[config.mk]
export PLATFORM = asap7
export DESIGN_NAME = serializer
export DESIGN_NICKNAME = d
export VERILOG_FILES = /design/src/rtl/serializer_pkg.sv /design/src/rtl/serializer.sv
export SDC_FILE = /design/constraint.sdc
export NUM_CORES = 1
export LEC_CHECK = 0
export ABC_AREA = 1
export BUFFER_PORTS_ARGS = -buffer_cell BUFx2_ASAP7_75t_R
export CORE_MARGIN = 0.5
export CORE_UTILIZATION = 35
export CORNER = BC
export DETAILED_ROUTE_END_ITERATION = 12
export GPL_TIMING_DRIVEN = 1
export HOLD_SLACK_MARGIN = 12.0
export PLACE_DENSITY = 0.66
export REMOVE_ABC_BUFFERS = 1
export SLEW_MARGIN = 30
export SYNTH_ARGS = -nofsm -noshare
export SYNTH_HDL_FRONTEND = slang
export SYNTH_SLANG_ARGS = --single-unit
export TNS_END_PERCENT = 50
[constraint.sdc]
# times in ps, capacitances in fF
create_clock -name clk_i -period 210 [get_ports clk_i]
set_input_delay 10.5 -clock clk_i [delete_from_list [all_inputs] [get_ports clk_i]]
set_output_delay 10.5 -clock clk_i [all_outputs]
set_load 10 [all_outputs]
[src/rtl/serializer_pkg.sv]
// Shared definitions for the parallel-to-serial shifter.
package serializer_pkg;

  // Two-state controller: waiting for a word, or shifting one out.
  typedef enum logic {
    IDLE = 1'b0,
    SEND = 1'b1
  } state_e;

  // Shortest word length that is shifted out; shorter requests are dropped.
  localparam int MIN_LEN = 3;

endpackage

[src/rtl/serializer.sv]
// MSB-first parallel-to-serial converter with a per-word bit count.
// One word in flight at a time. Requests seen while busy are dropped.
// Every output is driven straight from a flop.
module serializer
  import serializer_pkg::*;
#(
  parameter int WIDTH = 16,
  parameter int MOD_W = $clog2(WIDTH)
) (
  input  logic             clk_i,
  input  logic             arst_n_i,
  input  logic [WIDTH-1:0] data_i,
  input  logic [MOD_W-1:0] data_mod_i,
  input  logic             data_val_i,
  output logic             ser_data_o,
  output logic             ser_data_val_o,
  output logic             busy_o
);

  // The counter is one bit wider than data_mod_i, so a full-width word
  // (data_mod_i == 0) still fits without wrapping.
  localparam logic [MOD_W:0] FULL_LEN = (MOD_W+1)'(WIDTH);
  localparam logic [MOD_W:0] MIN_N    = (MOD_W+1)'(MIN_LEN);
  localparam logic [MOD_W:0] ONE      = (MOD_W+1)'(1);

  state_e           state_q, state_d;
  logic [WIDTH-1:0] shreg_q, shreg_d;
  logic [MOD_W:0]   cnt_q, cnt_d;
  logic             ser_data_q, ser_data_d;
  logic             ser_val_q, ser_val_d;
  logic             busy_q, busy_d;
  logic [MOD_W:0]   n_eff;

  // Effective word length: a count of zero means the full width.
  always_comb begin
    n_eff = (data_mod_i == '0) ? FULL_LEN : {1'b0, data_mod_i};
  end

  // Next-state logic. The first bit goes to the output flop on the accept
  // edge, so the shift register holds the word already shifted by one.
  // The counter holds the number of bits still to show, including the one
  // on the output now. Output flops default to 0 whenever nothing is valid.
  always_comb begin
    state_d    = state_q;
    shreg_d    = shreg_q;
    cnt_d      = cnt_q;
    ser_data_d = 1'b0;
    ser_val_d  = 1'b0;
    busy_d     = 1'b0;
    case (state_q)
      IDLE: begin
        if (data_val_i && (n_eff >= MIN_N)) begin
          state_d    = SEND;
          shreg_d    = {data_i[WIDTH-2:0], 1'b0};
          cnt_d      = n_eff;
          ser_data_d = data_i[WIDTH-1];
          ser_val_d  = 1'b1;
          busy_d     = 1'b1;
        end
      end
      SEND: begin
        if (cnt_q == ONE) begin
          state_d = IDLE;
          cnt_d   = '0;
          shreg_d = '0;
        end else begin
          cnt_d      = cnt_q - ONE;
          shreg_d    = {shreg_q[WIDTH-2:0], 1'b0};
          ser_data_d = shreg_q[WIDTH-1];
          ser_val_d  = 1'b1;
          busy_d     = 1'b1;
        end
      end
      default: state_d = IDLE;
    endcase
  end

  // State and output registers. Reset clears them at once, with no clock.
  always_ff @(posedge clk_i or negedge arst_n_i) begin
    if (!arst_n_i) begin
      state_q    <= IDLE;
      shreg_q    <= '0;
      cnt_q      <= '0;
      ser_data_q <= 1'b0;
      ser_val_q  <= 1'b0;
      busy_q     <= 1'b0;
    end else begin
      state_q    <= state_d;
      shreg_q    <= shreg_d;
      cnt_q      <= cnt_d;
      ser_data_q <= ser_data_d;
      ser_val_q  <= ser_val_d;
      busy_q     <= busy_d;
    end
  end

  assign ser_data_o     = ser_data_q;
  assign ser_data_val_o = ser_val_q;
  assign busy_o         = busy_q;

endmodule

[asap7_excerpts/config.mk]
# From asap7/config.mk (excerpt)
# A value set with ?= is a default, which the design's own settings replace.
export DONT_USE_CELLS          = *x1p*_ASAP7* *xp*_ASAP7*
export DONT_USE_CELLS          += SDF* ICG*
export PLACE_DENSITY ?= 0.60
export MIN_ROUTING_LAYER       ?= M2
export MIN_CLK_ROUTING_LAYER   ?= M4
export MAX_ROUTING_LAYER       ?= M7
[asap7_excerpts/tech.lef]
# From asap7/lef/asap7_tech_1x_201209.lef (excerpt)
LAYER M2
  TYPE ROUTING ;
  DIRECTION HORIZONTAL ;
  WIDTH 0.018 ;
  PITCH 0.045 0.036 ;
END M2
LAYER M3
  TYPE ROUTING ;
  DIRECTION VERTICAL ;
  PITCH 0.036 ;
  WIDTH 0.018 ;
END M3
LAYER M4
  TYPE ROUTING ;
  DIRECTION HORIZONTAL ;
  PITCH 0.048 ;
  WIDTH 0.024 ;
END M4
LAYER M5
  TYPE ROUTING ;
  DIRECTION VERTICAL ;
  PITCH 0.048 ;
  WIDTH 0.024 ;
END M5
LAYER M6
  TYPE ROUTING ;
  DIRECTION HORIZONTAL ;
  PITCH 0.064 ;
  WIDTH 0.032 ;
END M6
LAYER M7
  TYPE ROUTING ;
  DIRECTION VERTICAL ;
  PITCH 0.064 ;
  WIDTH 0.032 ;
  TYPE ROUTING ;
  DIRECTION VERTICAL ;
END M7
# From asap7/lef/asap7sc7p5t_28_R_1x_220121a.lef (excerpt)
SITE asap7sc7p5t
  CLASS CORE ;
  SIZE 0.054 BY 0.270 ;
END asap7sc7p5t
[asap7_excerpts/setRC.tcl]
# From asap7/setRC.tcl (excerpt)
# Resistance in kohm and capacitance in fF, per um of wire. Final timing uses extracted values instead.
set_layer_rc -layer M2 -resistance 4.62311E-02 -capacitance 1.84542E-01
set_layer_rc -layer M3 -resistance 3.63251E-02 -capacitance 1.53955E-01
set_layer_rc -layer M4 -resistance 2.03083E-02 -capacitance 1.89434E-01
set_layer_rc -layer M5 -resistance 1.93005E-02 -capacitance 1.71593E-01
set_layer_rc -layer M6 -resistance 1.18619E-02 -capacitance 1.76146E-01
set_layer_rc -layer M7 -resistance 1.25311E-02 -capacitance 1.47030E-01
set_wire_rc -signal -resistance 3.23151E-02 -capacitance 1.73323E-01
set_wire_rc -clock -resistance 5.13971E-02 -capacitance 1.44549E-01
[asap7_excerpts/cells.lib]
/* Excerpt of the cell library that the flow read, with its values unchanged. It holds, for a
   selection of cell families, the type with the most total area after synthesis (run 1). It also
   covers part of the worst setup path after synthesis (run 1). Some of that path's arcs have their
   delay table, with only the index points near the path's slews and loads. Further tables are
   examples, with their first few index points only. Units and nominal conditions, the same in each
   file, are given once. Everything else is left out. */
/* asap7/lib/NLDM/asap7sc7p5t_AO_RVT_FF_nldm_211120.lib.gz */
library (asap7sc7p5t_AO_RVT_FF_nldm_211120) {
  delay_model : table_lookup;
  capacitive_load_unit (1,ff);
  leakage_power_unit : "1pW";
  time_unit : "1ps";
  voltage_unit : "1V";
  nom_temperature : 0;
  nom_voltage : 0.77;
  operating_conditions (PVT_0P77V_0C) {
    process : 1;
    temperature : 0;
    voltage : 0.77;
  }
  lu_table_template (delay_template_7x7_x1) {
    variable_1 : input_net_transition;
    variable_2 : total_output_net_capacitance;
  }
  cell (AOI21x1_ASAP7_75t_R) {
    area : 0.11664;
    leakage_power () {
      value : 80.7926;
    }
    pin (Y) {
      direction : output;
      function : "(!A1 * !B) + (!A2 * !B)";
      max_capacitance : 23.04;
      timing () {
        related_pin : "A1";
        timing_sense : negative_unate;
        timing_type : combinational;
        cell_rise (delay_template_7x7_x1) {
          index_1 ("5, 10");
          index_2 ("2.88, 5.76, 11.52");
          values ( \
            "12.7661, 20.1556, 34.7842", \
            "13.8955, 21.3279, 36.0135" \
          );
        }
      }
    }
    pin (A1) {
      direction : input;
      capacitance : 1.23979;
      rise_capacitance : 1.22328;
      fall_capacitance : 1.23979;
    }
    pin (A2) {
      direction : input;
      capacitance : 1.08977;
      rise_capacitance : 1.08884;
      fall_capacitance : 1.08977;
    }
    pin (B) {
      direction : input;
      capacitance : 1.24162;
      rise_capacitance : 1.24162;
      fall_capacitance : 1.23913;
    }
  }
}
/* asap7/lib/NLDM/asap7sc7p5t_INVBUF_RVT_FF_nldm_220122.lib.gz */
library (asap7sc7p5t_INVBUF_RVT_FF_nldm_211120) {
  lu_table_template (delay_template_7x7_x1) {
    variable_1 : input_net_transition;
    variable_2 : total_output_net_capacitance;
  }
  cell (BUFx2_ASAP7_75t_R) {
    area : 0.0729;
    pin (Y) {
      direction : output;
      function : "A";
      max_capacitance : 92.16;
      timing () {
        related_pin : "A";
        timing_sense : positive_unate;
        timing_type : combinational;
        cell_rise (delay_template_7x7_x1) {
          index_1 ("20, 40");
          index_2 ("5.76, 11.52, 23.04");
          values ( \
            "23.4934, 31.2509, 46.5124", \
            "27.2907, 35.1222, 50.3904" \
          );
        }
      }
    }
    pin (A) {
      direction : input;
      capacitance : 0.577042;
      rise_capacitance : 0.577042;
      fall_capacitance : 0.576706;
    }
  }
}
/* asap7/lib/NLDM/asap7sc7p5t_OA_RVT_FF_nldm_211120.lib.gz */
library (asap7sc7p5t_OA_RVT_FF_nldm_211120) {
  lu_table_template (delay_template_7x7_x1) {
    variable_1 : input_net_transition;
    variable_2 : total_output_net_capacitance;
  }
  cell (OAI21x1_ASAP7_75t_R) {
    area : 0.11664;
    leakage_power () {
      value : 91.5746;
    }
    pin (Y) {
      direction : output;
      function : "(!A1 * !A2) + (!B)";
      max_capacitance : 46.08;
      timing () {
        related_pin : "A2";
        timing_sense : negative_unate;
        timing_type : combinational;
        cell_rise (delay_template_7x7_x1) {
          index_1 ("10, 20, 40");
          index_2 ("0.72, 1.44, 2.88");
          values ( \
            "8.79694, 10.7015, 14.4116", \
            "10.6223, 12.7978, 16.8088", \
            "13.2696, 15.9262, 20.5735" \
          );
        }
      }
    }
    pin (A1) {
      direction : input;
      capacitance : 1.23921;
      rise_capacitance : 1.23921;
      fall_capacitance : 1.22492;
    }
    pin (A2) {
      direction : input;
      capacitance : 1.07892;
      rise_capacitance : 1.07761;
      fall_capacitance : 1.07892;
    }
    pin (B) {
      direction : input;
      capacitance : 1.37889;
      rise_capacitance : 1.37827;
      fall_capacitance : 1.37889;
    }
  }
}
/* asap7/lib/NLDM/asap7sc7p5t_SIMPLE_RVT_FF_nldm_211120.lib.gz */
library (asap7sc7p5t_SIMPLE_RVT_FF_nldm_250407) {
  power_lut_template (power_template_7x7) {
    variable_1 : input_transition_time;
    variable_2 : total_output_net_capacitance;
  }
  cell (NAND3x1_ASAP7_75t_R) {
    area : 0.16038;
    cell_leakage_power : 109.163;
    leakage_power () {
      value : 109.163;
    }
    pin (Y) {
      direction : output;
      function : "(!A) + (!B) + (!C)";
      max_capacitance : 46.08;
      internal_power () {
        related_pin : "C";
        rise_power (power_template_7x7) {
          index_1 ("5, 10, 20");
          index_2 ("0.72, 1.44");
          values ( \
            "1.21546, 1.2178", \
            "1.19615, 1.19833", \
            "1.18209, 1.18419" \
          );
        }
      }
    }
    pin (A) {
      direction : input;
      capacitance : 1.42068;
      rise_capacitance : 1.41627;
      fall_capacitance : 1.42068;
    }
    pin (B) {
      direction : input;
      capacitance : 1.38196;
      rise_capacitance : 1.38196;
      fall_capacitance : 1.33708;
    }
    pin (C) {
      direction : input;
      capacitance : 1.33341;
      rise_capacitance : 1.33341;
      fall_capacitance : 1.28371;
    }
  }
}
/* asap7/lib/NLDM/asap7sc7p5t_SEQ_RVT_FF_nldm_220123.lib */
library (asap7sc7p5t_SEQ_RVT_FF_nldm_220123) {
  lu_table_template (delay_template_7x7) {
    variable_1 : input_net_transition;
    variable_2 : total_output_net_capacitance;
  }
  power_lut_template (passive_power_template_7x1) {
    variable_1 : input_transition_time;
  }
  cell (DFFASRHQNx1_ASAP7_75t_R) {
    area : 0.37908;
    leakage_power () {
      value : 190.671;
    }
    pin (QN) {
      direction : output;
      function : "IQN";
      max_capacitance : 46.08;
      timing () {
        related_pin : "CLK";
        timing_sense : non_unate;
        timing_type : rising_edge;
        cell_fall (delay_template_7x7) {
          index_1 ("5, 10");
          index_2 ("2.88, 5.76, 11.52");
          values ( \
            "46.7566, 56.3899, 71.9257", \
            "48.2945, 57.9249, 73.4601" \
          );
        }
      }
    }
    pin (CLK) {
      direction : input;
      capacitance : 0.503152;
      rise_capacitance : 0.503152;
      fall_capacitance : 0.502958;
      internal_power () {
        when : "(!D * !RESETN * !SETN * !QN)";
        rise_power (passive_power_template_7x1) {
          index_1 ("5, 10, 20");
          values ( \
            "0.3345, 0.32966, 0.324972" \
          );
        }
      }
    }
    pin (D) {
      direction : input;
      capacitance : 0.623429;
      rise_capacitance : 0.623429;
      fall_capacitance : 0.620511;
    }
    pin (RESETN) {
      direction : input;
      capacitance : 0.802909;
      rise_capacitance : 0.802909;
      fall_capacitance : 0.800303;
    }
    pin (SETN) {
      direction : input;
      capacitance : 1.16446;
      rise_capacitance : 1.16211;
      fall_capacitance : 1.16446;
    }
    ff (IQN,IQNN) {
      clear : "!SETN";
      clocked_on : "CLK";
      next_state : "!D";
      preset : "!RESETN";
    }
  }
}
# The excerpt's cells in the synthesized netlist (run 1)
synth_cells_by_type:
  columns: ["cell_type", "count", "area_um2"]
  rows:
  - ["DFFASRHQNx1", 22, 8.340]
  - ["NAND3x1", 18, 2.887]
  - ["OAI21x1", 21, 2.449]
  - ["AOI21x1", 20, 2.333]
  - ["BUFx2", 4, 0.292]
  - ["types not in the excerpt (18)", 84, 7.086]
  - ["all cells", 169, 23.386]

# Worst setup path after synthesis (run 1), arc by arc
# Ideal clock, no wire load.
synth_launch:
  kind: "register -> register"
  launch_clock_arrival_ps: 0.0
synth_path_arcs:
  columns: ["cell_type", "pins", "edge_in_out", "in_slew_ps", "load_cap_fF", "cell_delay_ps", "out_arrival_ps"]
  rows:
  - ["DFFASRHQNx1", "CLK to QN", "rise to fall", 0.0, 4.71, 51.3, 51.3]
  - ["AND2x2", "A to Y", "fall to fall", 35.5, 1.24, 23.6, 74.9]
  - ["AOI21x1", "A1 to Y", "fall to rise", 7.7, 5.62, 20.4, 95.3]
  - ["BUFx2", "A to Y", "rise to rise", 37.5, 10.89, 33.8, 129.1]
  - ["AOI21x1", "A2 to Y", "rise to fall", 35.4, 1.08, 10.7, 139.8]
  - ["OAI21x1", "A2 to Y", "fall to rise", 13.6, 0.62, 9.2, 149.0]
synth_path_end:
  t_arrival_ps: 149.0
  required_time_ps: 195.0
  setup_slack_ps: 46.0

==> reports/results.txt, run 1 <==
Status - finished, final reports clean
Area leader, netlist - DFFASRHQNx1
Cell count after synthesis - 169
Die Y - 9.17 um
Min cycle time layout - 178 ps
Setup crit end kind - flop
Root buf cell - BUFx2
Critical path class - reg -> reg
Routed M4 length - 23 um
Post-cts resize count - 0
Clk pwr share - 9.0%
IO Pins - 26
DRC - 0
Routed Antenna Nets - 0
Total Nets Final - 283
Reg2reg setup slack - 32 ps
Synthesis Warnings - 1
Final Setup Violations - 0
Cell area after layout - 30.6 um2
Worst R2R Start - busy_o
Via count - 1695
CP arrival - 200 ps
Max FO, Critical Path - 17
Worst-Margin Slew - 83.5 ps
Clock-pin slew of the registers on the worst-case setup and hold paths - 29 ps
First-pass GRT wire length - 715 um
Max frequency - 5620 MHz
Leak - 14.7 nW
RSZ-0062 raised after global routing - false
Synth Cell Area - 23.4 um2
# diodes - 0
Post-CTS setup buffer count - 0
DR WL/cell - 1.21 um
CTS H-tree depth - 1
CTS tree - built
Post-DP HPWL - 275 um
Synth async-reset ratio - 100%
Die span in x - 9.17 um
P_int - 0.524 mW
Congestion Overflow GR - 0
M2 WL - 158 um
# clock sinks - 22
Vias per cell - 5.31
Worst vdd ir - 7050 uV
Share of cells above drive strength 1 - 39.4%
Yosys cell types - 23
M3 wire length - 197 um
Crit path from - busy_o
Crit path to - shreg_q[15]
Detailed Route Iter0 Violations - 23
Final Skew - 3.58 ps
CTS Hold Buffers Added - 47
CORE AREA - 65.6 um2
Power share of the sequential group - 30.8%
Dpl cell area - 26.8 um2
NetSw - 0.489 mW
Sw Share - 48.3%
Power Density - 33100 nW/um2
Initial Utilization - 35.6%
Setup WS pre-CTS - 39.9 ps
Min-delay worst type - in -> async
Crit-path max cell delay - 67 ps
Final hold vios - 0
Maxcap violations - 0
Critical path, cell by cell - INVx2 > NOR2x2 > OAI21x1
CP max-delay cell - DFFASRHQNx1
Num CTS Buffers - 3
Slew headroom - 73.9%
Yosys reg bits - 22
Critical path depth in cells - 3
Logic pwr share - 60.2%
Top cells by area, synth - DFFASRHQNx1 (36%), NAND3x1 (12%), OAI21x1 (10%)
Area share of the largest cell type after synthesis - 35.7%
Largest net degree at the start of global routing - 23
End of the worst register-to-register path - shreg_q[15]
Main synth FF type - DFFASRHQNx1
Clock Latency Late Sink - 36 ps
Rows - 30
Commonest cells post-synth - INVx1 (26), DFFASRHQNx1 (22), OAI21x1 (21)
Crit path buf inv count - 1
Die Area - 84.2 um2
Buffer depth of the longest clock path - 2
Startpoint Class - flop
Gpl congestion - 0.539
Crit path required time - 232 ps
Delay-heaviest family, CP - flip-flops
Detailed Routing Iterations Pass 1 - 2
Setup ws final - 32.2 ps
Pins Over Slew Limit - 0
Max layer used - M5
Buffers on Ports - 25
Mean post-synth cell area - 0.138 um2
Most numerous cell in the Yosys netlist - INVx1
Area grow syn2layout - 30.9%
Sequential share of the synthesized area - 35.7%
Final worst-path cycle share - 84.7%
Final WL - 387 um
Via count of the first global-routing pass - 1739
GRT Util Overall - 6.37%
R2R depth - 3
==> cells in the final DEF, fill, tap and decap left out, drive strengths merged <==
cell type / Yosys / routed
AO21: 1 / 1
NOR2: 10 / 10
NAND3: 18 / 18
OAI21: 21 / 21
OAI22: 2 / 2
XOR2: 2 / 2
AOI21: 20 / 20
XNOR2: 1 / 1
NAND2: 15 / 15
DFFASRHQN: 22 / 22
OA21: 1 / 1
INV: 27 / 27
AND2: 17 / 17
TIEHI: 1 / 22
BUF: 11 / 80
==> power by group through the flow <==
stage                     registers, mW  logic, mW  clock network (mW)
after detailed placement          0.317      0.592                   0
after global routing              0.317      0.642              0.0958
after global placement            0.316      0.590                   0
after CTS                         0.313      0.613              0.0923
final                             0.312      0.610              0.0909
after floorplan                   0.352      0.490                   0
==> metrics by stage <==
stage                     util (%)  TNS (ps)  power (mW)  cells  hold slack (ps)
after floorplan                  -     -2485       0.841    179            -6.40
final                         46.7         0        1.01    319             13.6
after global routing          46.7         0        1.05    319             14.8
after detailed placement      40.8         0       0.909    268             23.2
after CTS                     46.7         0        1.02    319             14.2
after global placement        40.8         0       0.906    268             22.8
==> kinds of logic after synthesis <==
kind of cell,count (synthesis),share of synthesized area (%)
simple gates,60,28.3
buf+inv,38,11.2
flops,22,35.7
compound gates,45,22.5
xor+xnor,3,2.12
other cells,1,0.187
==> how the worst min path moves through the flow <==
stage                  start  endpoint  cells after the start
detailed placement  arst_n_i  cnt_q[4]                      1
global placement    arst_n_i  cnt_q[4]                      1
floorplan           arst_n_i    busy_o                      0
CTS                 arst_n_i  cnt_q[4]                      4
finish              arst_n_i  cnt_q[4]                      4
global route        arst_n_i  cnt_q[4]                      4
==> area by class of cell <==
| cell class | count | area (um2) |
|---|---|---|
| Multi-Input combinational cell | 108 | 12.4 |
| Clock buffer | 4 | 0.394 |
| Sequential cell | 22 | 8.34 |
| Tie cell | 22 | 0.962 |
| Tap cell | 60 | 1.75 |
| Timing Repair Buffer | 76 | 5.60 |
| Fill cell | 373 | 35.0 |
| Inverter | 27 | 1.20 |
==> registers in the layout, indices dropped and copies added (netlist names) <==
signal / cells
shreg_q: 15
cnt_q: 5
busy_o: 1
ser_data_o: 1
==> worst reg2reg max path: cells and delay by family (launching register included) <==
family	cells	stage delay [ps]
simple gates	1	42
flops	1	67
buf+inv	1	29
compound gates	1	26
==> routing by layer <==
layer | track usage, % | vias up
M3 | 13.2 | 65
M7 | 0 | -
M4 | 1.49 | 17
M1 | - | 688
M6 | 0 | 0
M5 | 1.35 | 0
M2 | 14.7 | 925
Note: power is estimated with default switching activity, not from simulation.
==> run 2: changes to the inputs <==
==> constraint.sdc (replaced) <==
# times in ps, capacitances in fF
create_clock -name clk_i -period 170 [get_ports clk_i]
set_input_delay 8.5 -clock clk_i [delete_from_list [all_inputs] [get_ports clk_i]]
set_output_delay 8.5 -clock clk_i [all_outputs]
set_load 10 [all_outputs]
==> reports/results.txt, run 2 (synthesized netlist as in run 1, its figures left out) <==
Final Setup Violations - 0 (unchanged)
Root buf cell - BUFx2
Post-DP HPWL - 282 um (+2.8%)
Clock Latency Late Sink - 37 ps (about the same)
Final WL - 396 um (+2.3%)
Setup crit end kind - flop
M2 Resource Use GR - 14.2% (-0.53 points)
Max FFs per register - 15 (unchanged)
M3 Usage GRT - 13.1% (-0.074 points)
Most common cell after layout, fill and taps aside - BUFx2
Hold_ws - 10.1 ps (-3.47 ps)
Max FO, Critical Path - 5 (-12)
Final Skew - 3.36 ps (-0.227 ps)
DR WL/cell - 1.20 um (-0.78%)
Die Area - 84.2 um2 (unchanged)
GRT Util Overall - 6.25% (-0.12 points)
Gpl congestion - 0.523 (-3.0%)
Crit path required time - 195 ps (-37 ps)
Most flops, register - shreg_q
CP arrival - 188 ps (-12 ps)
Most frequent CP cell - NAND2x1
# diodes - 0 (unchanged)
Clock-pin slew of the registers on the worst-case setup and hold paths - 31 ps (about the same)
Crit path from - cnt_q[1]
Routed Antenna Nets - 0 (unchanged)
Critical path class - reg -> reg
Detailed Route Iter0 Violations - 22 (-4.3%)
Pins Over Slew Limit - 0 (unchanged)
CTS H-tree depth - 1 (unchanged)
Global routing's busiest layer - M2
Leak - 15.4 nW (+4.4%)
Congestion Overflow GR - 0 (unchanged)
Buffer depth of the longest clock path - 2 (unchanged)
Max frequency - 6130 MHz (+9.0%)
Crit-path max cell delay - 61 ps (-6 ps)
CP max-delay cell - DFFASRHQNx1
Detailed Routing Iterations Pass 1 - 3 (+1)
Maxcap violations - 0 (unchanged)
Critical path, cell by cell - NAND2x1 > XOR2x2 > OAI21x1 > NAND2x1 > NAND2x1 > BUFx2
Tot Pwr - 1.29 mW (+28%)
IO Pins - 26 (unchanged)
Power Density - 41100 nW/um2 (+24%)
Rows - 30 (unchanged)
Total Nets Final - 293 (+3.5%)
# clock sinks - 22 (unchanged)
Via count of the first global-routing pass - 1690 (-2.8%)
Min cycle time layout - 163 ps (-14.7 ps)
Die span in x - 9.17 um (unchanged)
Final worst-path cycle share - 95.9% (+11 points)
Final hold vios - 0 (unchanged)
Buffers on Ports - 25 (unchanged)
Share of cells above drive strength 1 - 41.6% (+2.3 points)
Startpoint Class - flop
CTS tree - built
Vias per cell - 5.19 (-2.3%)
Via count - 1708 (+0.77%)
CORE AREA - 65.6 um2 (unchanged)
Largest net degree at the start of global routing - 23 (unchanged)
Min-delay worst type - in -> async
First-pass GRT wire length - 701 um (-2.0%)
Worst-Margin Slew - 73.3 ps (-10.2 ps)
DRC - 0 (unchanged)
Slew headroom - 77.1% (+3.2 points)
Worst vdd ir - 8000 uV (+14%)
Largest regs - shreg_q x15, cnt_q x5
Worst R2R Start - cnt_q[1]
Most frequent cells in the layout - BUFx2 (79), INVx1 (26), DFFASRHQNx1 (22), TIEHIx1 (22), OAI21x1 (21)
Initial Utilization - 35.6% (unchanged)
M4 usage - 1.10% (-0.38 points)
RSZ-0062 raised after global routing - false
Die Y - 9.17 um (unchanged)
Area grow syn2layout - 34.5%
Post-layout util - 47.9% (+1.3 points)
Status - finished, final reports clean
Num CTS Buffers - 3 (unchanged)
==> run 2: cell count changes in the layout (fill, tap and decap cells not counted) <==
cell    before  now
BUFx8        1    0
INVx3        0    1
BUFx6f       0    2
BUFx3        4    8
BUFx2       75   79
==> run 2: routing by layer <==
metal	routed length, um	up-vias
M1	-	708
M2	158	921
M3	210	62
M4	18	17
M5	9	0
M6	0	0
M7	0	-
==> run 2: final timing paths <==
path | cells past startpoint | to | slack [ps]
worst max-delay path | 6 | cnt_q[2] | 7
worst min-delay path | 4 | cnt_q[2] | 10
worst max register to register | 6 | cnt_q[2] | 7
worst min register to register | 1 | ser_data_o | 39
max in group asynchronous | 4 | shreg_q[14] | 140
min in group clk_i | 6 | cnt_q[4] | 14
==> run 2: final cells by class <==
class / instances / area [um2]
Fill cell: 366 / 34.2
Timing Repair Buffer: 86 / 6.53
Multi-Input combinational cell: 108 / 12.4
Clock buffer: 3 / 0.219
Clock inverter: 1 / 0.0729
Tie cell: 22 / 0.962
Sequential cell: 22 / 8.34
Tap cell: 60 / 1.75
Inverter: 27 / 1.20
==> run 2: per-stage QoR <==
step,instance area [um2],worst slack [ps],setup TNS (ps),std cells
floorplan,22.9,-163,-3441,179
CTS,31.3,3.86,0,327
global placement,27.3,17.1,0,272
detailed placement,27.3,15.8,0,272
finish,31.4,6.91,0,329
global route,31.4,2.46,0,329
==> run 2: worst max-delay path, delay by kind of cell, from the launching register on <==
family,cells,cell delay [ps]
XOR/XNOR,1,26
buffers and inverters,1,13
flip-flops,1,61
AND/OR/NAND/NOR,3,42
AO/OA/AOI/OAI,1,10
==> run 2: what timing repair did <==
| item | in CTS | in global routing |
|---|---|---|
| endpoints found under the setup margin | 0 | 1 |
| endpoints found under the hold margin | 44 | 0 |
| hold buffers | 51 | 0 |
| gates resized for setup | 0 | 0 |
| setup buffers | 0 | 2 |
==> run 2: power by group <==
group / total [mW] / switching [mW] / leakage [nW] / internal, mW
Clock: 0.0931 / 0.0655 / 0.179 / 0.0276
Sequential: 0.374 / 0.0629 / 2.48 / 0.311
Combinational: 0.826 / 0.493 / 12.7 / 0.333
==> run 3: changes to the inputs <==
--- a/config.mk
+++ b/config.mk
@@ -7,6 +7,7 @@
 export LEC_CHECK = 0
 export ABC_AREA = 1
 export BUFFER_PORTS_ARGS = -buffer_cell BUFx2_ASAP7_75t_R
+export CORE_ASPECT_RATIO = 1.2
 export CORE_MARGIN = 0.5
 export CORE_UTILIZATION = 35
 export CORNER = BC
==> reports/results.txt, run 3 (synthesized netlist as in run 1, its figures left out) <==
CP arrival - 187 ps (about the same)
Total Nets Final - 289 (-1.4%)
CORE AREA - 65.9 um2 (+0.47%)
Detailed Route Iter0 Violations - 24 (+9.1%)
Fillers - 366 (unchanged)
Final hold vios - 0 (unchanged)
Area grow syn2layout - 34.3%
Clock-pin slew of the registers on the worst-case setup and hold paths - 28 ps (-3 ps)
# clock sinks - 22 (unchanged)
Most frequent cells in the layout - BUFx2 (77), INVx1 (26), DFFASRHQNx1 (22), TIEHIx1 (22), OAI21x1 (21)
Slew headroom - 74.3% (-2.8 points)
Final WL - 377 um (-4.8%)
Die span in x - 8.46 um (-7.8%)
First-pass GRT wire length - 656 um (-6.4%)
Hold path endpoint - cnt_q[4]
Min-delay worst type - in -> reg
Die Area - 84.2 um2 (about the same)
Post-cts resize count - 0 (unchanged)
Cell area after layout - 31.4 um2 (-0.14%)
# diodes - 0 (unchanged)
Dpl cell area - 27.4 um2 (+0.32%)
Max FFs per register - 15 (unchanged)
Largest net degree at the start of global routing - 29 (+26%)
Final Skew - 3.37 ps (+0.0136 ps)
Max FO, Critical Path - 17 (+12)
Startpoint Class - flop
Initial Utilization - 35.5% (-0.17 points)
DR WL/cell - 1.14 um (-5.4%)
Num CTS Buffers - 3 (unchanged)
Hold_ws - 15.6 ps (+5.47 ps)
Worst-Margin Slew - 82.4 ps (+9.09 ps)
Tot Pwr - 1.29 mW (-0.48%)
Buffer depth of the longest clock path - 2 (unchanged)
Worst vdd ir - 11000 uV (+38%)
Worst R2R Start - busy_o
Clock Latency Late Sink - 36 ps (about the same)
Vias per cell - 5.04 (-2.9%)
Via count - 1669 (-2.3%)
Area of the multi-input gates - 12.4 um2 (unchanged)
Largest regs - shreg_q x15, cnt_q x5
CTS tree - built
CTS H-tree depth - 1 (unchanged)
DRC - 0 (unchanged)
Most common cell after layout, fill and taps aside - BUFx2
Post-DP HPWL - 266 um (-5.7%)
Status - finished, final reports clean
R2R depth - 3 (-3)
Share of cells above drive strength 1 - 40.8% (-0.88 points)
Crit path required time - 192 ps (-4 ps)
Hold Path Depth - 6
Buffers on Ports - 25 (unchanged)
IO Pins - 26 (unchanged)
Final worst-path cycle share - 97.4% (+1.5 points)
Register area - 8.34 um2 (unchanged)
Rows - 33 (+10%)
Leak - 15.2 nW (-0.88%)
GRT Util Overall - 6.15% (-0.097 points)
Min cycle time layout - 166 ps (+2.57 ps)
Final Setup Violations - 0 (unchanged)
Via count of the first global-routing pass - 1658 (-1.9%)
Critical path class - reg -> reg
Detailed Routing Iterations Pass 1 - 2 (-1)
Maxcap violations - 0 (unchanged)
Gpl congestion - 0.533 (+1.9%)
Root buf cell - BUFx2
Post-layout util - 47.6% (-0.29 points)
Max frequency - 6040 MHz (-1.6%)
RSZ-0062 raised after global routing - false
End of the worst register-to-register path - shreg_q[7]
Setup WS pre-CTS - 10.5 ps (-5.31 ps)
Most flops, register - shreg_q
Setup ws final - 4.34 ps (-2.57 ps)
Congestion Overflow GR - 0 (unchanged)
Die Y - 9.95 um (+8.5%)
Power Density - 41000 nW/um2 (-0.34%)
Routed Antenna Nets - 0 (unchanged)
Setup crit end kind - flop
Reg2reg setup slack - 4 ps (-3 ps)
Worst Hold Launch - data_val_i
Pins Over Slew Limit - 0 (unchanged)
-- run 3: how the worst max path moves through the flow --
stage | from | end | slack (ps) | cells past startpoint
after detailed placement | busy_o | cnt_q[2] | 11 | 4
after floorplan | busy_o | cnt_q[2] | -163 | 4
after global routing | busy_o | shreg_q[7] | 0.8 | 3
final | busy_o | shreg_q[7] | 4 | 3
after global placement | busy_o | cnt_q[2] | 12 | 4
after CTS | cnt_q[3] | ser_data_o | 2 | 7
-- run 3: layout make-up --
class	count	area share, %
Tap cell	66	6.13
Tie cell	22	3.06
Timing Repair Buffer	82	19.8
Sequential cell	22	26.6
Multi-Input combinational cell	108	39.4
Clock buffer	4	1.25
Inverter	27	3.81
-- run 3: metal layers --
layer | global-route usage (%) | wire length (um) | up-vias
M2 | 12.7 | 143 | 902
M7 | 0 | 0 | -
M3 | 13.9 | 209 | 51
M4 | 1.13 | 16 | 14
M1 | - | - | 702
M5 | 1.84 | 7 | 0
M6 | 0 | 0 | 0
-- run 3: stage by stage --
step | TNS (ps) | instances
after CTS | 0 | 329
after global placement | 0 | 277
final | 0 | 331
after global routing | 0 | 331
after detailed placement | 0 | 277
after floorplan | -3441 | 179
-- run 3: where the power goes --
group,internal (mW),switching [mW]
Combinational,0.317,0.492
Clock,0.0505,0.0599
Sequential,0.311,0.0577
-- run 3: worst max-delay path: stages (launching register included) --
cell	delay [ps]
DFFASRHQNx1	59
INVx2	26
NOR2x2	41
OAI21x1	19
-- run 3: what timing repair did --
| item | CTS | global route |
|---|---|---|
| hold buffers | 48 | 1 |
| setup buffers | 0 | 1 |
| endpoints found under the hold margin | 44 | 1 |
| endpoints found under the setup margin | 0 | 1 |
